`config.mk`:
```
export PLATFORM = asap7
export DESIGN_NAME = xyz_change_logger_flat
export DESIGN_NICKNAME = d
export VERILOG_FILES = /design/src/rtl/xyz_log_pkg.sv /design/src/rtl/xyz_change_logger_if.sv /design/src/rtl/xyz_change_logger_fifo.sv /design/src/rtl/xyz_change_logger.sv /design/src/flat_wrapper.sv
export SDC_FILE = /design/constraint.sdc
export NUM_CORES = 1
export LEC_CHECK = 0
export BUFFER_PORTS_ARGS = -buffer_cell BUFx2_ASAP7_75t_R
export CAP_MARGIN = 25
export CORE_MARGIN = 1.2
export CORE_UTILIZATION = 49
export CORNER = TC
export DETAILED_ROUTE_END_ITERATION = 7
export PLACE_DENSITY = 0.68
export SLEW_MARGIN = 40
export SYNTH_ARGS = -nofsm -noshare
export SYNTH_HDL_FRONTEND = slang
export SYNTH_SLANG_ARGS = --single-unit
export TNS_END_PERCENT = 5
```
`constraint.sdc`:
```
# times in ps, capacitances in fF
create_clock -name clk -period 850 [get_ports clk]
set_clock_uncertainty 15 [all_clocks]
set_input_delay 85 -clock clk [delete_from_list [all_inputs] [get_ports clk]]
set_output_delay 85 -clock clk [all_outputs]
set_load 1 [all_outputs]
```
`src/rtl/xyz_log_pkg.sv`:
```
// Shared types and constants for the xyz change logger.
// Record layout is {ts, old_xyz, new_xyz}, timestamp in the MSBs.
package xyz_log_pkg;

    localparam int TS_W_DEF = 16;
    localparam int OVF_W    = 8;

    typedef logic [2:0] xyz_t;

    // Default-width record; modules with another TS_W declare a local
    // struct of identical shape.
    typedef struct packed {
        logic [TS_W_DEF-1:0] ts;
        xyz_t                old_xyz;
        xyz_t                new_xyz;
    } ev_rec_t;

endpackage

```
`src/rtl/xyz_change_logger_if.sv`:
```
// Event stream handshake between the logger and its consumer.
// master drives valid/data/level, slave returns ready.
interface xyz_change_logger_if #(
    parameter int DEPTH = 8,
    parameter int TS_W  = 16
);
    logic                     ev_valid;
    logic                     ev_ready;
    logic [TS_W+5:0]          ev_data;
    logic [$clog2(DEPTH):0]   ev_level;

    modport master (
        output ev_valid,
        output ev_data,
        output ev_level,
        input  ev_ready
    );

    modport slave (
        input  ev_valid,
        input  ev_data,
        input  ev_level,
        output ev_ready
    );
endinterface

```
`src/rtl/xyz_change_logger_fifo.sv`:
```
// Synchronous FIFO with occupancy count and async active-high reset.
// Head data reads 0 while empty so the output is defined after reset.
module sync_fifo #(
    parameter int DEPTH = 8,
    parameter int WIDTH = 8
) (
    input  logic                   clk,
    input  logic                   rst,
    input  logic                   i_push,
    input  logic                   i_pop,
    input  logic [WIDTH-1:0]       i_wdata,
    output logic [WIDTH-1:0]       o_rdata,
    output logic                   o_full,
    output logic                   o_empty,
    output logic [$clog2(DEPTH):0] o_level
);
    localparam int AW = $clog2(DEPTH);
    localparam logic [AW:0] FULL_LVL = (AW+1)'(DEPTH);

    logic [WIDTH-1:0] r_mem [DEPTH];
    logic [AW-1:0]    r_wr;
    logic [AW-1:0]    r_rd;
    logic [AW:0]      r_level;
    logic             w_pop;
    logic             w_push;

    assign o_empty = (r_level == '0);
    assign o_full  = (r_level == FULL_LVL);
    assign o_level = r_level;
    assign o_rdata = o_empty ? '0 : r_mem[r_rd];

    // A pop frees a slot, so a full FIFO still accepts a concurrent push.
    assign w_pop  = i_pop && !o_empty;
    assign w_push = i_push && (!o_full || w_pop);

    // Storage array, written only on an accepted push.
    always_ff @(posedge clk) begin
        if (w_push) begin
            r_mem[r_wr] <= i_wdata;
        end
    end

    // Pointers and occupancy; pointers wrap since DEPTH is a power of two.
    always_ff @(posedge clk or posedge rst) begin
        if (rst) begin
            r_wr    <= '0;
            r_rd    <= '0;
            r_level <= '0;
        end else begin
            if (w_push) begin
                r_wr <= r_wr + 1'b1;
            end
            if (w_pop) begin
                r_rd <= r_rd + 1'b1;
            end
            if (w_push && !w_pop) begin
                r_level <= r_level + 1'b1;
            end else if (w_pop && !w_push) begin
                r_level <= r_level - 1'b1;
            end
        end
    end

endmodule

```
`src/rtl/xyz_change_logger.sv`:
```
// Samples {x,y,z}, logs each change as a timestamped record into a
// FIFO and counts records lost to a full FIFO.
module xyz_change_logger
    import xyz_log_pkg::*;
#(
    parameter int DEPTH = 8,
    parameter int TS_W  = TS_W_DEF
) (
    input  logic             clk,
    input  logic             rst,
    input  logic             en,
    input  logic             x,
    input  logic             y,
    input  logic             z,
    input  logic             clr_ovf,
    xyz_change_logger_if.master ev,
    output logic [OVF_W-1:0] ovf_cnt,
    output logic             ovf_sticky
);
    typedef struct packed {
        logic [TS_W-1:0] ts;
        xyz_t            old_xyz;
        xyz_t            new_xyz;
    } rec_t;

    logic [TS_W-1:0]        r_ts;
    xyz_t                   r_prev;
    logic                   r_base_vld;
    bit   [2:0]             w_xyz;
    logic                   w_chg;
    logic                   w_pop;
    logic                   w_full;
    logic                   w_empty;
    logic                   w_drop;
    rec_t                   w_rec;
    logic [TS_W+5:0]        w_rdata;
    logic [$clog2(DEPTH):0] w_level;

    // Two-state view of the inputs: X/Z compare as 0.
    assign w_xyz = {x, y, z};

    assign w_chg = en && r_base_vld && (xyz_t'(w_xyz) != r_prev);

    assign w_rec = '{ts: r_ts, old_xyz: r_prev, new_xyz: xyz_t'(w_xyz)};

    assign w_pop  = ev.ev_ready && !w_empty;
    assign w_drop = w_chg && w_full && !w_pop;

    assign ev.ev_valid = !w_empty;
    assign ev.ev_data  = w_rdata;
    assign ev.ev_level = w_level;

    sync_fifo #(
        .DEPTH (DEPTH),
        .WIDTH (TS_W + 6)
    ) u_fifo (
        .clk     (clk),
        .rst     (rst),
        .i_push  (w_chg),
        .i_pop   (ev.ev_ready),
        .i_wdata (w_rec),
        .o_rdata (w_rdata),
        .o_full  (w_full),
        .o_empty (w_empty),
        .o_level (w_level)
    );

    // Free-running timestamp, wraps modulo 2^TS_W.
    always_ff @(posedge clk or posedge rst) begin
        if (rst) begin
            r_ts <= '0;
        end else begin
            r_ts <= r_ts + 1'b1;
        end
    end

    // Baseline learn on first enabled sample, then track every change.
    always_ff @(posedge clk or posedge rst) begin
        if (rst) begin
            r_prev     <= '0;
            r_base_vld <= 1'b0;
        end else if (en && !r_base_vld) begin
            r_prev     <= xyz_t'(w_xyz);
            r_base_vld <= 1'b1;
        end else if (w_chg) begin
            r_prev <= xyz_t'(w_xyz);
        end
    end

    // Drop accounting; a clear in the same cycle as a drop wins.
    always_ff @(posedge clk or posedge rst) begin
        if (rst) begin
            ovf_cnt    <= '0;
            ovf_sticky <= 1'b0;
        end else if (clr_ovf) begin
            ovf_cnt    <= '0;
            ovf_sticky <= 1'b0;
        end else if (w_drop) begin
            if (ovf_cnt != '1) begin
                ovf_cnt <= ovf_cnt + 1'b1;
            end
            ovf_sticky <= 1'b1;
        end
    end

endmodule

```
`src/flat_wrapper.sv`:
```
// flat-port wrapper written by rule: the top's interface ports become plain ports
module xyz_change_logger_flat import xyz_log_pkg::*;
#(
    parameter int DEPTH = 8,
    parameter int TS_W  = TS_W_DEF
)
  (clk, rst, en, x, y, z, clr_ovf, ovf_cnt, ovf_sticky, ev_ev_valid, ev_ev_data, ev_ev_level, ev_ev_ready);
  xyz_change_logger_if #(.DEPTH(DEPTH), .TS_W(TS_W)) ev_i ();
  input  logic clk;
  input  logic rst;
  input  logic en;
  input  logic x;
  input  logic y;
  input  logic z;
  input  logic clr_ovf;
  output logic [OVF_W-1:0] ovf_cnt;
  output logic ovf_sticky;
  output wire logic [$bits(ev_i.ev_valid)-1:0] ev_ev_valid;
  output wire logic [$bits(ev_i.ev_data)-1:0] ev_ev_data;
  output wire logic [$bits(ev_i.ev_level)-1:0] ev_ev_level;
  input wire logic [$bits(ev_i.ev_ready)-1:0] ev_ev_ready;
  assign ev_ev_valid = ev_i.ev_valid;
  assign ev_ev_data = ev_i.ev_data;
  assign ev_ev_level = ev_i.ev_level;
  assign ev_i.ev_ready = ev_ev_ready;
  xyz_change_logger #(.DEPTH(DEPTH), .TS_W(TS_W)) u_core (.clk(clk), .rst(rst), .en(en), .x(x), .y(y), .z(z), .clr_ovf(clr_ovf), .ev(ev_i), .ovf_cnt(ovf_cnt), .ovf_sticky(ovf_sticky));
endmodule
```
==> out/metrics.csv, run 1 <==
stage,metric,value,unit
sta,post-route minimum period,576,ps
routing,DRT Pass-1 Iters,4,
yosys,Post-Syn Area,153,sq um
hold_path,Hold Path Depth,2,
placed_design,port bufs,43,
routing,DRT M2 WL,1200,um
sta,unrepaired setup endpoints after global routing,false,
global_routing,largest net degree at the start of global routing,91,
global_routing,number of global-route vias before repair,8888,
power_and_ir_drop,Max IR drop VDD,2.35,mV
sta,final period utilization,0.678,
run,max cap viols,0,
setup_path,Reg-to-Reg End,u_core.u_fifo.r_mem[7][0],
clocking,post-cts resize count,0,
floorplanning,DIE WIDTH,20.1,um
clocking,clk slew on worst S/H paths,16,ps
sta,fin worst setup slack,274,ps
floorplanning,core area,304,sq um
global_routing,Global Route Usage Sum,0.0861,
sta,Slew Limit Fails,0,
setup_path,R2R depth,6,
power_and_ir_drop,Pwr per Cell Area,9610,nW/um^2
floorplanning,Rows,64,
yosys,Post-Synthesis Cells,1154,
clocking,post-CTS setup buffer count,0,
clocking,total CTS buffers,27,
setup_path,CP max FO,67,
yosys,"Seq/Total Area, Yosys",0.433,
setup_path,endpoint class of the critical path,primary output,
setup_path,Critical Path Start,u_core.u_fifo.r_rd[1],
routing,starting DRC count in detailed routing,207,
floorplanning,die area,402,sq um
global_routing,grt total ovfl,0,
setup_path,CP endpoint,ev_ev_data[18],
final_layout,share of layout cells above drive strength 1,0.341,
floorplanning,number of I/O pins,44,
yosys,Netlist cell types,34,
routing,wire length on M3,1420,um
setup_path,R2R Path Start,u_core.r_prev[2],
final_layout,fin nets,1207,
placed_design,dpl hpwl,1870,um
sta,final setup TNS,0,ps
floorplanning,Initial Utilization,0.502,
status,outcome,"finished, final reports clean",
clocking,TritonCTS clock tree,done,
routing,Vias per Instance,7.27,
final_layout,area grow syn2layout,7.49,%
setup_path,WS Path Type,reg2out,
clocking,Root Driver,BUFx4,
final_layout,antenna diode count,0,
clocking,H-tree levels,1,
sta,Worst Tran Pin Value,192,ps
clocking,CTS max path bufs,3,
final_layout,"Core Util, Final",0.540,
clocking,clock sink count,215,
routing,WL per Instance,2.14,um
setup_path,Worst EP required,750,ps
routing,drc violations,0,
clocking,worst-skew pair later-pin latency,98,ps
routing,Routed Antenna Nets,0,
placed_design,placed cell area,157,sq um
routing,WL final,2890,um
power_and_ir_drop,Leak,136,nW
setup_path,Worst EP arrival,476,ps
setup_path,Register-to-Register Setup Slack,358,ps
yosys,syn avg cell area,0.132,sq um
sta,number of setup violations in the final report,0,
yosys,async set-reset flop share out of synthesis,0.181,
placed_design,Final Wtd Congestion,0.545,
sta,Slew headroom,0.401,
sta,Highest Clock Rate,1.74,GHz
yosys,main flop type after synthesis,DFFHQNx1,
yosys,"flops & latches, synth",215,
placed_design,pre-CTS WS,348,ps
setup_path,CP Launch Type,register,
sta,final hold violation count,0,
routing,via count,9784,
yosys,yosys warns,1,
final_layout,final instance area,164,sq um
hold_path,Hold Path Class,in2reg,
routing,M4 Wirelength,218,um
floorplanning,Die Span Y,20.1,um
global_routing,first-pass GRT wire length,4550,um
[how the worst min path moves through the flow]
stage	startpoint	endpoint	slack, ps
4_1_cts	clr_ovf	u_core.ovf_cnt[7]	1
2_1_floorplan	u_core.r_ts[0]	u_core.r_ts[0]	34
5_1_grt	y	u_core.u_fifo.r_mem[4][1]	5
3_5_place_dp	u_core.u_fifo.r_mem[7][10]	u_core.u_fifo.r_mem[7][10]	38
3_3_place_gp	u_core.u_fifo.r_mem[7][5]	u_core.u_fifo.r_mem[7][5]	38
6_report	y	u_core.u_fifo.r_mem[4][1]	10
[cell families after synthesis]
logic type               share of synthesized area
flip-flops                                   0.433
buffers and inverters                       0.0852
other                                     0.000286
AO/OA/AOI/OAI                                0.226
adder cells (fa/ha/maj)                    0.00134
AND/OR/NAND/NOR                              0.230
XOR/XNOR                                    0.0243
[cells in the mapped netlist (all sizes together), types with 2 or more instances]
cell type  instances  area, sq um
DFFHQN           176         51.3
NAND2            148         13.0
AOI21            121         14.1
INV              116         5.07
AND2             108         9.51
BUF               97         7.93
OA211             90         10.5
OA21              63         6.43
OR3               52         4.55
AND3              49         4.32
DFFASRHQN         39         14.8
AO21              25         2.19
NOR2              14         1.22
XNOR2             13         2.11
XOR2              10         1.60
OAI21              5        0.583
OR2                5        0.437
OR4                4        0.408
OR5                4        0.467
AND4               3        0.306
NAND3              3        0.481
NOR3               3        0.481
AO32               2        0.233
[critical path, cell delays in order, from the launching register on]
cell and delay, ps:
DFFASRHQNx1 54, BUFx3 83, INVx1 31, BUFx3 53
OA211x2 59, OR3x1 29, OA211x2 38, BUFx2 22
[state kept, by name, indices dropped and copies added (netlist names)]
name,flops
u_core.r_prev,3
u_core.ovf_cnt,8
u_core.u_fifo.r_mem,176
u_core.u_fifo.r_rd,3
u_core.u_fifo.r_wr,3
u_core.ovf_sticky,1
u_core.r_ts,16
u_core.r_base_vld,1
u_core.u_fifo.o_level,4
[where the power goes]
group          internal (W)  leakage [nW]  switching (W)  total (W)
registers          0.000533          46.4      0.0000931   0.000626
clock network      0.000148          9.06       0.000108   0.000256
logic              0.000375          80.1       0.000320   0.000695
total               0.00106           136       0.000521    0.00158
[routing by layer]
metal	global-route usage	up-vias	share of wire
M3	0.178	428	0.49
M2	0.209	5442	0.41
M7	0	-	0
M4	0.0163	68	0.076
M1	-	3846	-
M6	0	0	0
M5	0.0136	0	0.018
[area by class of cell]
| type | count | area [sq um] |
|---|---|---|
| tie cells | 39 | 1.71 |
| repair buffers | 74 | 6.98 |
| flip-flops and latches | 215 | 66.1 |
| clock inverters | 1 | 0.0729 |
| fillers | 1581 | 140 |
| clock buffers | 48 | 6.91 |
| multi-input cells | 725 | 73.6 |
| well taps | 128 | 3.73 |
| inverters | 116 | 5.09 |
[repair_timing]
| action | in CTS | in global routing |
|---|---|---|
| hold buffers | 1 | 1 |
| hold endpoints to repair | 3 | 2 |
| setup endpoints to repair | 0 | 0 |
[metrics by stage]
| stage | hold slack, ps | instances | total power (W) |
|---|---|---|---|
| final | 10.1 | 1346 | 0.00158 |
| after global routing | 4.78 | 1346 | 0.00164 |
| after CTS | 1.48 | 1343 | 0.00158 |
| after detailed placement | 38.5 | 1293 | 0.00133 |
| after global placement | 37.9 | 1277 | 0.00131 |
| after floorplan | 33.7 | 1192 | 0.00122 |
[cell usage in the layout, fill, tap and decap left out, types with 2 or more instances in the layout]
| cell | count |
|---|---|
| NAND2x1 | 147 |
| OA21x2 | 63 |
| AO21x1 | 25 |
| BUFx4f | 11 |
| OAI21x1 | 5 |
| INVx1 | 115 |
| OR2x2 | 5 |
| DFFHQNx1 | 176 |
| BUFx8 | 27 |
| BUFx2 | 54 |
| OR3x1 | 52 |
| OR4x1 | 4 |
| XNOR2x2 | 11 |
| AND3x2 | 2 |
| DFFASRHQNx1 | 39 |
| AO32x1 | 2 |
| NOR2x1 | 14 |
| OA211x2 | 90 |
| NAND3x1 | 3 |
| BUFx10 | 2 |
| BUFx4 | 3 |
| XOR2x2 | 10 |
| BUFx3 | 12 |
| TIEHIx1 | 39 |
| XNOR2x1 | 2 |
| AND2x2 | 107 |
| AND3x1 | 47 |
| OR5x1 | 4 |
| AND4x1 | 3 |
| BUFx6f | 11 |
| NOR3x1 | 3 |
| AOI21x1 | 121 |
Note: power is estimated with default switching activity, not from simulation.
==> inputs of run 2 (changes only) <==
- PLACE_DENSITY: 0.68 -> 0.7
- clock period: 850 -> 520 ps (I/O delays scaled with it)
==> run 2 against run 1 <==
Core utilization up 0.32 points. Count of clock-buffer cells in the layout down 1. Sequential power up 63%. Final cell count up 1.3%. Critical endpoint unchanged.
==> out/metrics.csv, run 2 (synthesized netlist as in run 1, its figures left out) <==
stage,metric,value,unit,change
sta,Highest Clock Rate,2.06,GHz,
setup_path,CP max FO,66,,was 67
clocking,worst-skew pair later-pin latency,98,ps,about the same
setup_path,CP Launch Type,register,,unchanged
clocking,TritonCTS clock tree,done,,unchanged
clocking,clock sink count,215,,unchanged
status,outcome,"finished, final reports clean",,unchanged
routing,starting DRC count in detailed routing,224,,was 207
routing,drc violations,0,,unchanged
final_layout,top flop regs,"u_core.u_fifo.r_mem (176), u_core.r_ts (16), u_core.ovf_cnt (8)",,unchanged
floorplanning,Initial Utilization,0.502,,unchanged
final_layout,"most common cell after layout, fill and taps aside",DFFHQNx1,,unchanged
final_layout,fillers,1606,,was 1581
final_layout,most frequent cells in the layout,"DFFHQNx1, NAND2x1, AOI21x1, INVx1, AND2x2",,unchanged
power_and_ir_drop,combinational power share,0.442,,was 0.441
global_routing,grt total ovfl,0,,unchanged
floorplanning,number of I/O pins,44,,unchanged
floorplanning,Die Span Y,20.1,um,unchanged
routing,WL final,2960,um,was 2890 um
placed_design,dpl hpwl,1900,um,was 1870 um
power_and_ir_drop,Cell Int Power,0.00172,W,was 0.00106 W
sta,post-route minimum period,485,ps,
hold_path,Hold Path Class,in2reg,,unchanged
sta,Worst Tran Pin Value,178,ps,was 192 ps
sta,unrepaired setup endpoints after global routing,false,,unchanged
global_routing,Global Route Usage Sum,0.0877,,was 0.0861
clocking,H-tree levels,1,,unchanged
final_layout,flip-flop count of the largest register after layout,176,,unchanged
final_layout,area occupied by multi-input gates,73.6,sq um,unchanged
power_and_ir_drop,Clock power frac,0.160,,was 0.162
sta,final setup TNS,0,ps,unchanged
placed_design,placed cell area,157,sq um,about the same
placed_design,Final Wtd Congestion,0.545,,about the same
sta,final period utilization,0.933,,
sta,Slew Limit Fails,0,,unchanged
floorplanning,die area,402,sq um,unchanged
global_routing,first-pass GRT wire length,4630,um,was 4550 um
final_layout,antenna diode count,0,,unchanged
power_and_ir_drop,Psw,0.000851,W,was 0.000521 W
final_layout,fin nets,1225,,was 1207
placed_design,Placed Cells,1295,,was 1293
routing,via count,9946,,was 9784
placed_design,port bufs,43,,unchanged
global_routing,number of global-route vias before repair,8838,,was 8888
clocking,Root Driver,BUFx4,,unchanged
routing,Vias per Instance,7.29,,was 7.27
setup_path,endpoint class of the critical path,primary output,,unchanged
clocking,total CTS buffers,26,,was 27
power_and_ir_drop,Pwr per Cell Area,15600,nW/um^2,was 9610 nW/um^2
clocking,clk slew on worst S/H paths,16,ps,about the same
final_layout,share of layout cells above drive strength 1,0.350,,was 0.341
power_and_ir_drop,Switching Share,0.331,,was 0.330
final_layout,area grow syn2layout,8.13,%,was 7.49%
routing,Routed Antenna Nets,0,,unchanged
power_and_ir_drop,total power,0.00257,W,was 0.00158 W
final_layout,Non-Filler Instances,1364,,was 1346
floorplanning,Rows,64,,unchanged
power_and_ir_drop,Leak,136,nW,about the same
sta,final hold violation count,0,,unchanged
run,max cap viols,0,,unchanged
global_routing,largest net degree at the start of global routing,99,,was 91
setup_path,Worst EP arrival,418,ps,was 476 ps
power_and_ir_drop,Max IR drop VDD,4.81,mV,was 2.35 mV
power_and_ir_drop,Flop pwr share,0.398,,was 0.397
floorplanning,core area,304,sq um,unchanged
routing,WL per Instance,2.17,um,was 2.14 um
sta,Slew headroom,0.443,,was 0.401
clocking,post-cts resize count,0,,unchanged
sta,number of setup violations in the final report,0,,unchanged
setup_path,WS Path Type,reg2out,,unchanged
floorplanning,DIE WIDTH,20.1,um,unchanged
setup_path,Worst EP required,453,ps,was 750 ps
final_layout,Biggest register,u_core.u_fifo.r_mem,,unchanged
routing,DRT Pass-1 Iters,4,,unchanged
final_layout,final instance area,165,sq um,was 164 sq um
final_layout,Register Area,66.1,sq um,unchanged
setup_path,Register-to-Register Setup Slack,110,ps,was 358 ps
clocking,CTS max path bufs,3,,unchanged
[run 2: cell types whose count changed in the layout (fill, tap and decap cells not counted), sizes merged]
| cell | previous run | this run |
|---|---|---|
| BUF | 122 | 140 |
[run 2: metrics by stage]
step,util,setup WS [ps],hold slack [ps]
after CTS,0.542,22.1,0.495
after global routing,0.543,19.1,0.824
after global placement,0.512,126,37.8
after detailed placement,0.515,120,38.1
after floorplan,-,191,31.6
final,0.543,35.0,3.89
[run 2: worst paths after layout]
path / from / to / cells after the start
worst max-delay path: u_core.u_fifo.r_rd[1] / ev_ev_data[18] / 5
worst max register to register: u_core.u_fifo.o_level[2] / u_core.u_fifo.r_mem[7][12] / 6
worst min-delay path: ev_ev_ready / u_core.ovf_sticky / 4
min in group asynchronous: rst / u_core.r_ts[11] / 5
worst min register to register: u_core.u_fifo.r_mem[7][9] / u_core.u_fifo.r_mem[7][9] / 1
max in group asynchronous: rst / u_core.u_fifo.r_rd[1] / 5
[run 2: cell type report]
class,count,share of cell area
tap,128,0.0226
inverter,116,0.0308
timing repair buffer,93,0.0492
multi-input combinational,725,0.445
tie,39,0.0103
sequential,215,0.400
clock inverter,1,0.000441
clock buffer,47,0.0409
[run 2: power groups by stage]
| stage | clock, W | sequential (W) | combinational [W] |
|---|---|---|---|
| 2_1_floorplan | 0 | 0.00102 | 0.000980 |
| 3_3_place_gp | 0 | 0.00104 | 0.00111 |
| 3_5_place_dp | 0 | 0.00104 | 0.00112 |
| 4_1_cts | 0.000416 | 0.00103 | 0.00113 |
| 5_1_grt | 0.000431 | 0.00104 | 0.00120 |
| 6_report | 0.000412 | 0.00102 | 0.00114 |
[run 2: routing by layer]
metal  GRT usage  routed length (um)
M2         0.205                1170
M3         0.188                1520
M4        0.0162                 211
M5        0.0143                  59
M6             0                   0
M7             0                   0
[run 2: timing repair]
item / 4_1_cts / 5_1_grt
endpoints found under the setup margin: 0 / 2
hold buffers: 18 / 0
setup buffers: 0 / 3
hold endpoints to repair: 77 / 0
[run 2: worst max-delay path, cell delays in order (launching register included)]
cell,delay [ps]
DFFASRHQNx1,61
BUFx3,76
OA211x2,78
OR3x1,33
OA211x2,38
BUFx2,21
==> inputs of run 3 (changes only) <==
- RECOVER_POWER: not set -> 50
- SKIP_CTS_REPAIR_TIMING: not set -> 1
==> run 3 against run 2 <==
Non-clock buffer count unchanged. Maximum frequency about the same. Global-route usage fell by 0.090 points. Worst setup slack gained 0.096 ps. Critical path depth is 3 higher. Final cell count stayed put. Count of clock-buffer cells in the layout is the same. Via count rose by 0.46%. First-iteration DRC count is 0.45% lower. Die area unchanged. Routed wire length rose by 0.14%.
==> out/metrics.csv, run 3 (synthesized netlist as in run 1, its figures left out) <==
stage,metric,value,unit,change
clocking,total CTS buffers,26,,unchanged
clocking,H-tree levels,1,,unchanged
clocking,worst-skew pair later-pin latency,98,ps,about the same
floorplanning,core area,304,sq um,unchanged
power_and_ir_drop,Leak,135,nW,was 136 nW
routing,via count,9992,,was 9946
sta,Highest Clock Rate,2.06,GHz,about the same
final_layout,share of layout cells above drive strength 1,0.350,,about the same
sta,Worst Tran Pin Value,248,ps,was 178 ps
global_routing,number of global-route vias before repair,8743,,was 8838
routing,WL final,2960,um,about the same
clocking,clock sink count,215,,unchanged
hold_path,Hold Path Class,in2reg,,unchanged
sta,final setup TNS,0,ps,unchanged
placed_design,Final Wtd Congestion,0.545,,unchanged
final_layout,fin nets,1225,,unchanged
setup_path,CP Launch Type,register,,unchanged
power_and_ir_drop,Max IR drop VDD,4.82,mV,was 4.81 mV
sta,unrepaired setup endpoints after global routing,false,,unchanged
final_layout,top flop regs,"u_core.u_fifo.r_mem (176), u_core.r_ts (16), u_core.ovf_cnt (8)",,unchanged
setup_path,Worst EP required,453,ps,about the same
final_layout,flip-flop count of the largest register after layout,176,,unchanged
routing,drc violations,0,,unchanged
floorplanning,DIE WIDTH,20.1,um,unchanged
routing,Routed Antenna Nets,0,,unchanged
floorplanning,number of I/O pins,44,,unchanged
global_routing,first-pass GRT wire length,4580,um,was 4630 um
final_layout,"most common cell after layout, fill and taps aside",DFFHQNx1,,unchanged
setup_path,WS Path Type,reg2out,,unchanged
setup_path,Worst EP arrival,418,ps,about the same
sta,final period utilization,0.932,,was 0.933
floorplanning,Die Span Y,20.1,um,unchanged
floorplanning,Initial Utilization,0.502,,unchanged
global_routing,GRT M2 Usage,0.203,,was 0.205
routing,starting DRC count in detailed routing,223,,was 224
power_and_ir_drop,total power,0.00257,W,about the same
routing,Vias per Instance,7.33,,was 7.29
sta,number of setup violations in the final report,0,,unchanged
setup_path,endpoint class of the critical path,primary output,,unchanged
sta,Slew Limit Fails,0,,unchanged
clocking,Root Driver,BUFx4,,unchanged
floorplanning,Rows,64,,unchanged
setup_path,CP max FO,98,,was 66
placed_design,Placed Cells,1295,,unchanged
global_routing,Global Route Usage Sum,0.0868,,was 0.0877
sta,final hold violation count,0,,unchanged
final_layout,Biggest register,u_core.u_fifo.r_mem,,unchanged
run,max cap viols,0,,unchanged
clocking,clk slew on worst S/H paths,16,ps,about the same
routing,WL per Instance,2.17,um,about the same
routing,DRT Pass-1 Iters,4,,unchanged
global_routing,layer with the highest usage,M2,,unchanged
global_routing,largest net degree at the start of global routing,99,,unchanged
final_layout,fillers,1607,,was 1606
final_layout,most frequent cells in the layout,"DFFHQNx1, NAND2x1, AOI21x1, INVx1, AND2x2",,unchanged
global_routing,M3 GRT Util,0.185,,was 0.188
clocking,TritonCTS clock tree,done,,unchanged
final_layout,"Core Util, Final",0.542,,was 0.543
status,outcome,"finished, final reports clean",,unchanged
final_layout,Non-Filler Instances,1364,,unchanged
clocking,CTS max path bufs,3,,unchanged
power_and_ir_drop,Pwr per Cell Area,15600,nW/um^2,about the same
sta,post-route minimum period,485,ps,about the same
placed_design,port bufs,43,,unchanged
final_layout,area grow syn2layout,7.91,%,was 8.13%
global_routing,grt total ovfl,0,,unchanged
final_layout,antenna diode count,0,,unchanged
placed_design,dpl hpwl,1900,um,unchanged
global_routing,M4 Use GR,0.0163,,was 0.0162
sta,Slew headroom,0.226,,was 0.443
floorplanning,die area,402,sq um,unchanged
## run 3: routing by layer
| layer | up-vias | routed length (um) |
|---|---|---|
| M1 | 3882 | - |
| M2 | 5609 | 1170 |
| M3 | 443 | 1520 |
| M4 | 58 | 214 |
| M5 | 0 | 60 |
| M6 | 0 | 0 |
| M7 | - | 0 |
## run 3: per-stage QoR
| stage | hold slack [ps] | instance area [sq um] | setup WS (ps) |
|---|---|---|---|
| 2_1_floorplan | 31.6 | 154 | 191 |
| 3_3_place_gp | 37.8 | 156 | 126 |
| 3_5_place_dp | 38.1 | 157 | 120 |
| 4_1_cts | -47.6 | 164 | 22.1 |
| 5_1_grt | 0.811 | 165 | 19.1 |
| 6_report | 3.90 | 165 | 35.1 |
## run 3: path summary, 6_finish.rpt
path | from | end | slack, ps | cells past startpoint
setup / recovery | u_core.u_fifo.r_rd[0] | ev_ev_data[21] | 35 | 8
hold / removal | ev_ev_ready | u_core.ovf_sticky | 4 | 4
setup reg to reg | u_core.u_fifo.o_level[2] | u_core.u_fifo.r_mem[7][12] | 111 | 6
hold reg to reg | u_core.u_fifo.r_mem[7][9] | u_core.u_fifo.r_mem[7][9] | 38 | 1
max in group asynchronous | rst | u_core.u_fifo.r_rd[1] | 433 | 4
min in group asynchronous | rst | u_core.r_ts[11] | 16 | 4
## run 3: report_power, final
part	internal, W	switching, W
Clock	0.000236	0.000175
Combinational	0.000610	0.000525
Sequential	0.000871	0.000151
Total	0.00172	0.000851
## run 3: critical path, stage by stage, from the launching register on
cell and delay, ps:
DFFASRHQNx1 60, BUFx6f 24, BUFx24 31, BUFx3 48, NAND2x1 11, OA211x2 37, OR3x1 30, AND3x1 18
BUFx2 19
## run 3: layout make-up
type	count	area [sq um]	area share
clock buffers	47	6.75	0.0410
repair buffers	93	7.84	0.0476
multi-input cells	725	73.5	0.446
tie cells	39	1.71	0.0104
well taps	128	3.73	0.0227
clock inverters	1	0.0729	0.000442
inverters	116	5.09	0.0309
flip-flops and latches	215	66.1	0.401
